--- config.mk ---
export PLATFORM = asap7
export DESIGN_NAME = mc_state_sequencer
export DESIGN_NICKNAME = d
export VERILOG_FILES = /design/src/rtl/mc_state_sequencer_pkg.sv /design/src/rtl/mc_state_sequencer_opcode_class_decode.sv /design/src/rtl/mc_state_sequencer.sv
export SDC_FILE = /design/constraint.sdc
export NUM_CORES = 1
export LEC_CHECK = 0
export BUFFER_PORTS_ARGS = -buffer_cell BUFx2_ASAP7_75t_R
export CAP_MARGIN = 20
export CORE_MARGIN = 0.5
export CORE_UTILIZATION = 62
export CORNER = WC
export CTS_BUF_LIST = BUFx4_ASAP7_75t_R
export CTS_CLUSTER_DIAMETER = 8
export DETAILED_ROUTE_END_ITERATION = 8
export PLACE_DENSITY_LB_ADDON = 0.05
export REMOVE_ABC_BUFFERS = 1
export SYNTH_ARGS = -nofsm -noshare
export SYNTH_HDL_FRONTEND = slang
export SYNTH_SLANG_ARGS = --single-unit
--- constraint.sdc ---
# times in ps, capacitances in fF
create_clock -name clk -period 930 [get_ports clk]
set_input_delay 186 -clock clk [delete_from_list [all_inputs] [get_ports clk]]
set_output_delay 186 -clock clk [all_outputs]
set_load 0.5 [all_outputs]
--- src/rtl/mc_state_sequencer_pkg.sv ---
// Shared state codes, opcode constants and opcode-class type for the
// multi-cycle RV32I sequencer.
//   state_t     : 4-bit state encoding driven onto current_state
//   OP_*        : RV32I major opcodes (IR[6:0])
//   op_class_t  : one-hot instruction class from opcode_class_decode
package mc_state_sequencer_pkg;

  typedef enum logic [3:0] {
    IF_PC          = 4'd0,
    ID_REG_FETCH   = 4'd1,
    EX_ECALL       = 4'd2,
    EX_LD_SD       = 4'd3,
    MEM_READ       = 4'd4,
    WB_LD          = 4'd5,
    MEM_WRITE      = 4'd6,
    EX_R           = 4'd7,
    EX_IMM         = 4'd8,
    WB_R_I         = 4'd9,
    EX_BRANCH_COND = 4'd10,
    EX_WB_JAL      = 4'd11,
    EX_WB_JALR     = 4'd12,
    HALT           = 4'd13
  } state_t;

  localparam logic [6:0] OP_LOAD      = 7'b0000011;
  localparam logic [6:0] OP_STORE     = 7'b0100011;
  localparam logic [6:0] OP_ARITH     = 7'b0110011;
  localparam logic [6:0] OP_ARITH_IMM = 7'b0010011;
  localparam logic [6:0] OP_BRANCH    = 7'b1100011;
  localparam logic [6:0] OP_JAL       = 7'b1101111;
  localparam logic [6:0] OP_JALR      = 7'b1100111;
  localparam logic [6:0] OP_ECALL     = 7'b1110011;

  typedef struct packed {
    logic ld;
    logic sd;
    logic r;
    logic imm;
    logic br;
    logic jal;
    logic jalr;
    logic ecall;
    logic illegal;
  } op_class_t;

endpackage

--- src/rtl/mc_state_sequencer_opcode_class_decode.sv ---
// opcode_class_decode: combinational map of IR[6:0] to a one-hot class.
//   op  : opcode field
//   cls : one-hot {ld, sd, r, imm, br, jal, jalr, ecall, illegal}
module opcode_class_decode
  import mc_state_sequencer_pkg::*;
(
  input  logic [6:0] op,
  output op_class_t  cls
);

  always_comb begin
    cls = '0;
    case (op)
      OP_LOAD:      cls.ld      = 1'b1;
      OP_STORE:     cls.sd      = 1'b1;
      OP_ARITH:     cls.r       = 1'b1;
      OP_ARITH_IMM: cls.imm     = 1'b1;
      OP_BRANCH:    cls.br      = 1'b1;
      OP_JAL:       cls.jal     = 1'b1;
      OP_JALR:      cls.jalr    = 1'b1;
      OP_ECALL:     cls.ecall   = 1'b1;
      default:      cls.illegal = 1'b1;
    endcase
  end

endmodule

--- src/rtl/mc_state_sequencer.sv ---
// mc_state_sequencer: next-state engine of the multi-cycle RV32I core.
// Owns the state register, latches halt on ECALL, counts retirements.
// Ports:
//   clk, reset_n (async active-low)
//   part_of_inst[6:0] : opcode from IR
//   halt_req          : ECALL halt condition, sampled in EX_ECALL
//   mem_ready         : memory done strobe (only with MEM_READY_WAIT_EN)
//   current_state[3:0], is_halted, num_inst[CNT_WIDTH-1:0], illegal_inst
// Build option: define MEM_READY_WAIT_EN to make IF_PC/MEM_READ/MEM_WRITE
// wait for mem_ready; otherwise those states last one cycle.
module mc_state_sequencer
  import mc_state_sequencer_pkg::*;
#(
  parameter int CNT_WIDTH = 32
) (
  input  logic                 clk,
  input  logic                 reset_n,
  input  logic [6:0]           part_of_inst,
  input  logic                 halt_req,
  input  logic                 mem_ready,
  output logic [3:0]           current_state,
  output logic                 is_halted,
  output logic [CNT_WIDTH-1:0] num_inst,
  output logic                 illegal_inst
);

  state_t    state_q, state_d;
  op_class_t cls;
  logic      retire;
  logic      halt_set;
  logic      mem_go;

`ifdef MEM_READY_WAIT_EN
  assign mem_go = mem_ready;
`else
  logic unused_mem_ready;
  assign unused_mem_ready = mem_ready;
  assign mem_go = 1'b1;
`endif

  opcode_class_decode u_dec (
    .op  (part_of_inst),
    .cls (cls)
  );

  always_ff @(posedge clk or negedge reset_n) begin
    if (!reset_n) begin
      state_q   <= IF_PC;
      is_halted <= 1'b0;
      num_inst  <= '0;
    end else begin
      state_q <= state_d;
      if (halt_set) is_halted <= 1'b1;
      if (retire)   num_inst  <= num_inst + CNT_WIDTH'(1);
    end
  end

  always_comb begin
    state_d  = state_q;
    retire   = 1'b0;
    halt_set = 1'b0;
    case (state_q)
      IF_PC:        if (mem_go) state_d = ID_REG_FETCH;
      ID_REG_FETCH: begin
        if (cls.ld || cls.sd) state_d = EX_LD_SD;
        else if (cls.r)       state_d = EX_R;
        else if (cls.imm)     state_d = EX_IMM;
        else if (cls.br)      state_d = EX_BRANCH_COND;
        else if (cls.jal)     state_d = EX_WB_JAL;
        else if (cls.jalr)    state_d = EX_WB_JALR;
        else if (cls.ecall)   state_d = EX_ECALL;
        else                  state_d = IF_PC;
      end
      // Opcode is held stable, so the class vector still splits load/store.
      EX_LD_SD: begin
        if (cls.ld)      state_d = MEM_READ;
        else if (cls.sd) state_d = MEM_WRITE;
        else             state_d = IF_PC;
      end
      MEM_READ:     if (mem_go) state_d = WB_LD;
      MEM_WRITE: begin
        if (mem_go) begin
          state_d = IF_PC;
          retire  = 1'b1;
        end
      end
      EX_R, EX_IMM: state_d = WB_R_I;
      WB_LD, WB_R_I, EX_BRANCH_COND, EX_WB_JAL, EX_WB_JALR: begin
        state_d = IF_PC;
        retire  = 1'b1;
      end
      // Halting ECALL is still counted as retired.
      EX_ECALL: begin
        retire = 1'b1;
        if (halt_req) begin
          state_d  = HALT;
          halt_set = 1'b1;
        end else begin
          state_d = IF_PC;
        end
      end
      HALT:         state_d = HALT;
      default:      state_d = IF_PC;
    endcase
  end

  assign current_state = state_q;
  assign illegal_inst  = (state_q == ID_REG_FETCH) && cls.illegal;

endmodule

==> results of run 1 <==
[worst max-delay path: stages]
cell and delay, ps:
BUFx2 31, INVx1 15, AND4x1 48, AND3x1 52, INVx1 18, AND3x1 25, BUFx2 27
[area by class of cell]
type / count / area, um^2 / share of cell area, %
Multi-Input combinational cell: 134 / 15.4 / 39.8
Sequential cell: 37 / 14.0 / 36.4
Timing Repair Buffer: 47 / 3.43 / 8.88
Inverter: 46 / 2.06 / 5.33
Tie cell: 37 / 1.62 / 4.20
Tap cell: 52 / 1.52 / 3.93
Clock buffer: 5 / 0.510 / 1.32
Clock inverter: 1 / 0.0583 / 0.151
[registers in the layout (all words and copies together), names as in the netlist]
signal,count
current_state,4
is_halted,1
num_inst,32
[metrics by stage]
step           utilization, %  total power, mW
2_1_floorplan               -           0.0567
3_3_place_gp             75.4           0.0654
3_5_place_dp             75.4           0.0661
4_1_cts                  76.5           0.0848
5_1_grt                  76.5           0.0879
6_report                 76.5           0.0849
[cell families after synthesis]
logic type	Yosys count	synth area share, %
XOR/XNOR	32	16.6
buffers and inverters	54	9.22
AO/OA/AOI/OAI	20	6.52
flip-flops	37	43.3
AND/OR/NAND/NOR	82	24.2
other	1	0.135
[placed cells by master (no fill, tap or decap), drive strengths merged]
cell / netlist / routed
BUF: 8 / 52
INV: 46 / 47
DFFASRHQN: 37 / 37
TIEHI: 1 / 37
XNOR2: 31 / 31
OR4: 16 / 16
OR3: 14 / 14
NOR2: 11 / 11
OR2: 11 / 11
AND3: 10 / 10
OR5: 9 / 9
AO21: 8 / 8
AND2: 4 / 4
AND4: 3 / 3
OA21: 3 / 3
OA211: 3 / 3
NAND2: 2 / 2
AO22: 2 / 2
NOR3: 2 / 2
AO32: 1 / 1
XOR2: 1 / 1
AO221: 1 / 1
OAI21: 1 / 1
AOI21: 1 / 1
[worst min path at each step]
stage | startpoint | to | slack, ps
after global routing | is_halted$_DFFE_PN0P_ | is_halted$_DFFE_PN0P_ | 112
final | num_inst[27]$_DFFE_PN0P_ | num_inst[27]$_DFFE_PN0P_ | 106
after detailed placement | num_inst[27]$_DFFE_PN0P_ | num_inst[27]$_DFFE_PN0P_ | 108
after CTS | num_inst[27]$_DFFE_PN0P_ | num_inst[27]$_DFFE_PN0P_ | 108
after floorplan | num_inst[27]$_DFFE_PN0P_ | num_inst[27]$_DFFE_PN0P_ | 104
after global placement | num_inst[27]$_DFFE_PN0P_ | num_inst[27]$_DFFE_PN0P_ | 105
[metal layers]
| layer | up-vias | part of all wire, % | global-route usage [%] |
|---|---|---|---|
| M7 | - | 0 | 0 |
| M4 | 27 | 8.6 | 3.14 |
| M2 | 1222 | 35 | 23.8 |
| M1 | 849 | - | - |
| M5 | 0 | 3.3 | 3.55 |
| M3 | 141 | 53 | 22.4 |
| M6 | 0 | 0 | 0 |
[power by group through the flow]
stage	registers, mW	clock network (mW)	logic, mW
floorplan	0.0353	0	0.0214
global placement	0.0361	0	0.0293
detailed placement	0.0363	0	0.0298
CTS	0.0356	0.0192	0.0300
global route	0.0361	0.0203	0.0315
finish	0.0357	0.0193	0.0298
==> results.md, run 1 <==
- Worst R2R End: num_inst[14]$_DFFE_PN0P_
- Vias per cell: 6.24
- Mapped Area: 32.4 um^2
- Warnings from Yosys: 1
- Combinational share of power: between 30% and 40%
- Grt ovf: 0
- Hold crit path type: reg -> reg
- Reg-to-reg slack, setup: approximately 410 ps
- TNS Setup: 0 ps
- DRT iter0 DRCs: 26
- Gates resized, CTS repair: 0
- Final Hold Viols: 0
- Post-synth top area share: a little over two fifths
- Clk_skew: about 5.0 ps
- Crit path from: part_of_inst[4]
- CTS tree: done
- Routed M3 length: a little under 300 um
- ANT nets after route: 0
- Sequential share of power: a little over two fifths
- Synth cell count leaders: INVx1, DFFASRHQNx1, XNOR2x1, OR4x1
- Via count: around 2200
- Critical path class: in -> out
- Io pins: 49
- WP data arrival: 403 ps
- Fraction of layout cells with a size suffix above 1: between 20 and 30%
- Cell area after layout: ~39 um^2
- Maximum clock rate: about 1700 MHz
- Remaining DRCs: 0
- Async set-reset flop share out of synthesis: 100%
- Die Ht: 8.23 um
- H-tree depth: 2
- Syn_area_per_cell: 0.143 um^2
- Die X: a little over 8 um
- M4 wire length: 47 um
- Setup violators final: 0
- Number of distinct library cells after synthesis: 28
- Area delta synth->final: 19.0%
- Core ar.: between 50 and 60 um^2
- Most used DFF post-synth: DFFASRHQNx1
- Hold Slack: 106 ps
- Setup Fix Bufs, Post-CTS: 0
- Status: finished, final reports clean
- Worst path required time: roughly 740 ps
- RSZ-0062 raised after global routing: false
- Pwr Density: approximately 2200 mW/mm^2
- Hold buffers post-CTS: 0
- Worst slew pin tran: between 200 and 250 ps
- DR pass1 iterations: 3
- Vias in the first global route: approximately 2200
- Initial Util: roughly 64%
- Cell-internal power: ~53 uW
- Total global-route track usage: between 10% and 20%
- CTS max path bufs: 2
- # rows: 26
- Most numerous cell in the Yosys netlist: INVx1
- # port buffers: 47
- Final wirelength: ~550 um
- Crit path capture: illegal_inst
- DP Wirelength: between 400 and 500 um
- Worst hold stages: 2
- Fin cells: 359
- P_leak: between 400 and 500 nW
- Final GP Congestion: 0.548
- Worst-skew pair later-pin latency: roughly 80 ps
- First-pass GRT wire length: a little over 900 um
- Crit start category: primary input
- Clock Sink Count: 37
- Register area share after synthesis: a little over two fifths
- Synth top area cells: DFFASRHQNx1, XNOR2x1, XNOR2x2
- Share of power burned in the clock network: 22.7%
- Worst vdd ir: about 720 uV
- Number of fill cells: around 280
- Max Slew Vio Count: 0
- CP endpoint kind: primary output
- Rel. slew slack: between 20% and 30%
- Routed length per placed instance: between 1.5 and 2 um
- Reg2Reg Depth: 5
- Reg clk slew, reported paths: between 30 and 40 ps
- Switching Share: 36.6%
- Total CTS buffers: 5
- Final #Nets: roughly 320
- FF-to-FF Start: current_state[2]$_DFF_PN0_
- Max-Cap Viols: 0
- DP Area: roughly 38 um^2
- Synthesized flop and latch total: 37
- DP Cell Count: roughly 350
- Root Driver: BUFx4
- M2 Wirelength: around 190 um
- CP Max Fanout: 5
- Crit path time final: 589 ps
- Switching power: about 31 uW
- Worst setup margin: between 300 and 400 ps
- # diodes: 0
- DIE AREA: 67.7 um^2
- Tcrit/Tclk final: ~63%
- Area leader, netlist: DFFASRHQNx1
- Mapped Cells: ~230
- Largest net degree at the start of global routing: 38
- Pre-CTS setup slack: about 340 ps
Power figures use the tool's default switching activity.
==> run 2, diff against run 1 <==
ABC_AREA = 1   (was unset)
CORE_UTILIZATION = 53   (was 62)
clock period = 520 ps   (was 930 ps; I/O delays follow)
==> results.md, run 2 <==
- Status: finished, final reports clean
- TNS Setup: 0 ps (unchanged)
- Rel. slew slack: 20.6% (-1.8 points)
- Vias per cell: 5.65 (-9.4%)
- P_leak: 496 nW (+16%)
- Most numerous cell in the Yosys netlist: INVx1
- Max reg flops: 32 (unchanged)
- Number of distinct library cells after synthesis: 30 (+7.1%)
- Total power: 80.3 uW (-5.3%)
- Tcrit/Tclk final: roughly 96%
- Die X: 9.34 um (+14%)
- Crit start category: flip-flop
- Worst vdd ir: 802 uV (+11%)
- Root Driver: BUFx4
- Mapped Cells: 272 (+20%)
- Grt ovf: 0 (unchanged)
- Worst path cell trace: NAND2x1, INVx1, AND3x1, AND2x2, AND2x2, BUFx2
- M4 wire length: 36 um (-23%)
- Most flops, register: num_inst
- Min-delay src: part_of_inst[5]
- Highest metal used: M5
- DRT iter0 DRCs: 55 (+110%)
- Via count: 2395 (+7.0%)
- Most frequent cells in the layout: BUFx2, INVx1, NOR2x1
- Syn_area_per_cell: 0.136 um^2 (-5.4%)
- Async set-reset flop share out of synthesis: 100% (unchanged)
- Max-Cap Viols: 0 (unchanged)
- Final wirelength: 560 um (+2.4%)
- Routed length per placed instance: 1.32 um (-13%)
- Clock Sink Count: 37 (unchanged)
- Final #Nets: 375 (+18%)
- DIE AREA: 87.3 um^2 (+29%)
- # port buffers: 47 (unchanged)
- Setup violators final: 0 (unchanged)
- Crit-path max cell delay: 106 ps (+54 ps)
- H-tree depth: 2 (unchanged)
- FF-to-FF Start: current_state[3]$_DFF_PN0_
- Pwr Density: 1810 mW/mm^2 (-18%)
- Warnings from Yosys: 1 (unchanged)
- Final GP Congestion: 0.525 (-4.2%)
- Area delta synth->final: 20.1%
- # rows: 30 (+15%)
- Crit path from: current_state[3]$_DFF_PN0_
- Initial Util: 55.1% (-9.2 points)
- Synth cell count leaders: INVx1, NOR2x1, DFFASRHQNx1, NAND2x1, XOR2x2
- DP Cell Count: 414 (+17%)
- Fraction of layout cells with a size suffix above 1: 31.3% (+1.4 points)
- WP data arrival: 393 ps (-10 ps)
- Post-synth top area share: 38.0% (-5.3 points)
- First-pass GRT wire length: 951 um (+2.1%)
- Register area share after synthesis: 38.0% (-5.3 points)
- M2 Wirelength: 213 um (+12%)
- Routed M3 length: 288 um (-0.69%)
- Die Ht: 9.34 um (+14%)
- Max Slew Vio Count: 0 (unchanged)
- Hold buffers post-CTS: 0 (unchanged)
- Largest net degree at the start of global routing: 38 (unchanged)
- Fin cells: 424 (+18%)
- Crit path time final: roughly 500 ps
- Remaining DRCs: 0 (unchanged)
- Mapped Area: 36.9 um^2 (+14%)
- RSZ-0062 raised after global routing: false
- DR pass1 iterations: 2 (-1)
- Reg clk slew, reported paths: 32 ps (about the same)
- Area of the multi-input gates: 19.5 um^2 (+27%)
- Most common cell after layout, fill and taps aside: BUFx2
- Total CTS buffers: 5 (unchanged)
- CP max-delay cell: DFFASRHQNx1
- Total global-route track usage: 8.46% (-2.3 points)
- Worst slew pin tran: 254 ps (+5.87 ps)
- Vias in the first global route: 2267 (+4.7%)
- Number of fill cells: 407 (+43%)
- Area leader, netlist: DFFASRHQNx1
- Register Area: 14.0 um^2 (unchanged)
- Io pins: 49 (unchanged)
- Core ar.: 66.9 um^2 (+33%)
- Maximum clock rate: roughly 2000 MHz
- CP endpoint kind: primary output
- Synth top area cells: DFFASRHQNx1, NOR2x1, XOR2x2
- CTS max path bufs: 2 (unchanged)
- DP Wirelength: 448 um (+7.4%)
- Most used DFF post-synth: DFFASRHQNx1
- Worst-skew pair later-pin latency: 79 ps (about the same)
- Final Hold Viols: 0 (unchanged)
- Worst path required time: 416 ps (-328 ps)
- ANT nets after route: 0 (unchanged)
- Clk_skew: 4.56 ps (-0.401 ps)
- CTS tree: done
- Synthesized flop and latch total: 37 (unchanged)
- CP Max Fanout: 5 (unchanged)
- # diodes: 0 (unchanged)
- Crit-path most repeated cell: AND2x2
- Critical path class: reg -> out
- Hold crit path type: in -> reg
run 2: cell types whose count changed in the layout (fill, tap and decap cells not counted), sizes merged, moves of 5 or more:
cell | before | now
AND3 | 10 | 16
AO21 | 8 | 3
BUF | 52 | 57
INV | 47 | 60
NAND2 | 2 | 38
NAND3 | 0 | 11
NOR2 | 11 | 43
OAI21 | 1 | 9
OR2 | 11 | 0
OR3 | 14 | 4
OR4 | 16 | 1
OR5 | 9 | 0
XNOR2 | 31 | 0
XOR2 | 1 | 22
run 2: area by class of cell:
class	count	area share, %
tap	60	3.95
inverter	59	6.71
clock buffer	6	1.38
tie	37	3.65
timing repair buffer	51	8.49
multi-input combinational	173	44.0
sequential	37	31.7
clock inverter	1	0.132
run 2: power by group:
group	internal, mW	leakage [nW]	switching, mW
Clock	0.0167	10.6	0.0202
Sequential	0.0376	71.4	0
Combinational	0.00123	414	0.00420
run 2: per-stage QoR:
| step | utilization (%) | setup slack [ps] | cell area [um^2] | hold WS [ps] |
|---|---|---|---|---|
| CTS | 66.2 | 22.2 | 44.3 | 61.7 |
| detailed placement | 64.9 | 63.8 | 43.4 | 81.0 |
| global route | 66.2 | 10.2 | 44.3 | 62.9 |
| floorplan | - | 24.2 | 38.1 | 75.8 |
| finish | 66.2 | 22.6 | 44.3 | 62.3 |
| global placement | 64.9 | 66.1 | 43.4 | 82.2 |
run 2: what timing repair did:
| action | in CTS | in global routing |
|---|---|---|
| setup buffers | 3 | 0 |
| gates resized for setup | 0 | 0 |
| setup endpoints to repair | 1 | 0 |
run 2: cells by family (layout without fill, tap and decap cells):
group | Yosys count | count (layout) | synth area share, %
other cells | 1 | 37 | 0.119
buf+inv | 61 | 117 | 8.97
simple gates | 128 | 128 | 36.2
compound gates | 23 | 23 | 6.96
flops | 37 | 37 | 38.0
xor+xnor | 22 | 22 | 9.68
run 2: metal layers:
layer | global-route usage, % | up-vias
M5 | 2.79 | 0
M4 | 2.35 | 32
M7 | 0 | -
M6 | 0 | 0
M1 | - | 966
M3 | 17.4 | 102
M2 | 18.8 | 1295
run 2: critical path, delay by kind of cell, from the launching register on:
kind / cells / cell delay, ps
flops: 1 / 106
buf+inv: 2 / 48
simple gates: 4 / 160
run 2: final timing paths:
| check | cells after the start | end | slack [ps] |
|---|---|---|---|
| min in group asynchronous | 1 | current_state[2]$_DFF_PN0_ | 76 |
| worst min-delay path | 3 | current_state[1]$_DFF_PN0_ | 62 |
| worst max register to register | 9 | num_inst[28]$_DFFE_PN0P_ | 70 |
| worst min register to register | 1 | is_halted$_DFFE_PN0P_ | 83 |
| worst max-delay path | 6 | illegal_inst | 23 |
| max in group asynchronous | 1 | num_inst[31]$_DFFE_PN0P_ | 394 |
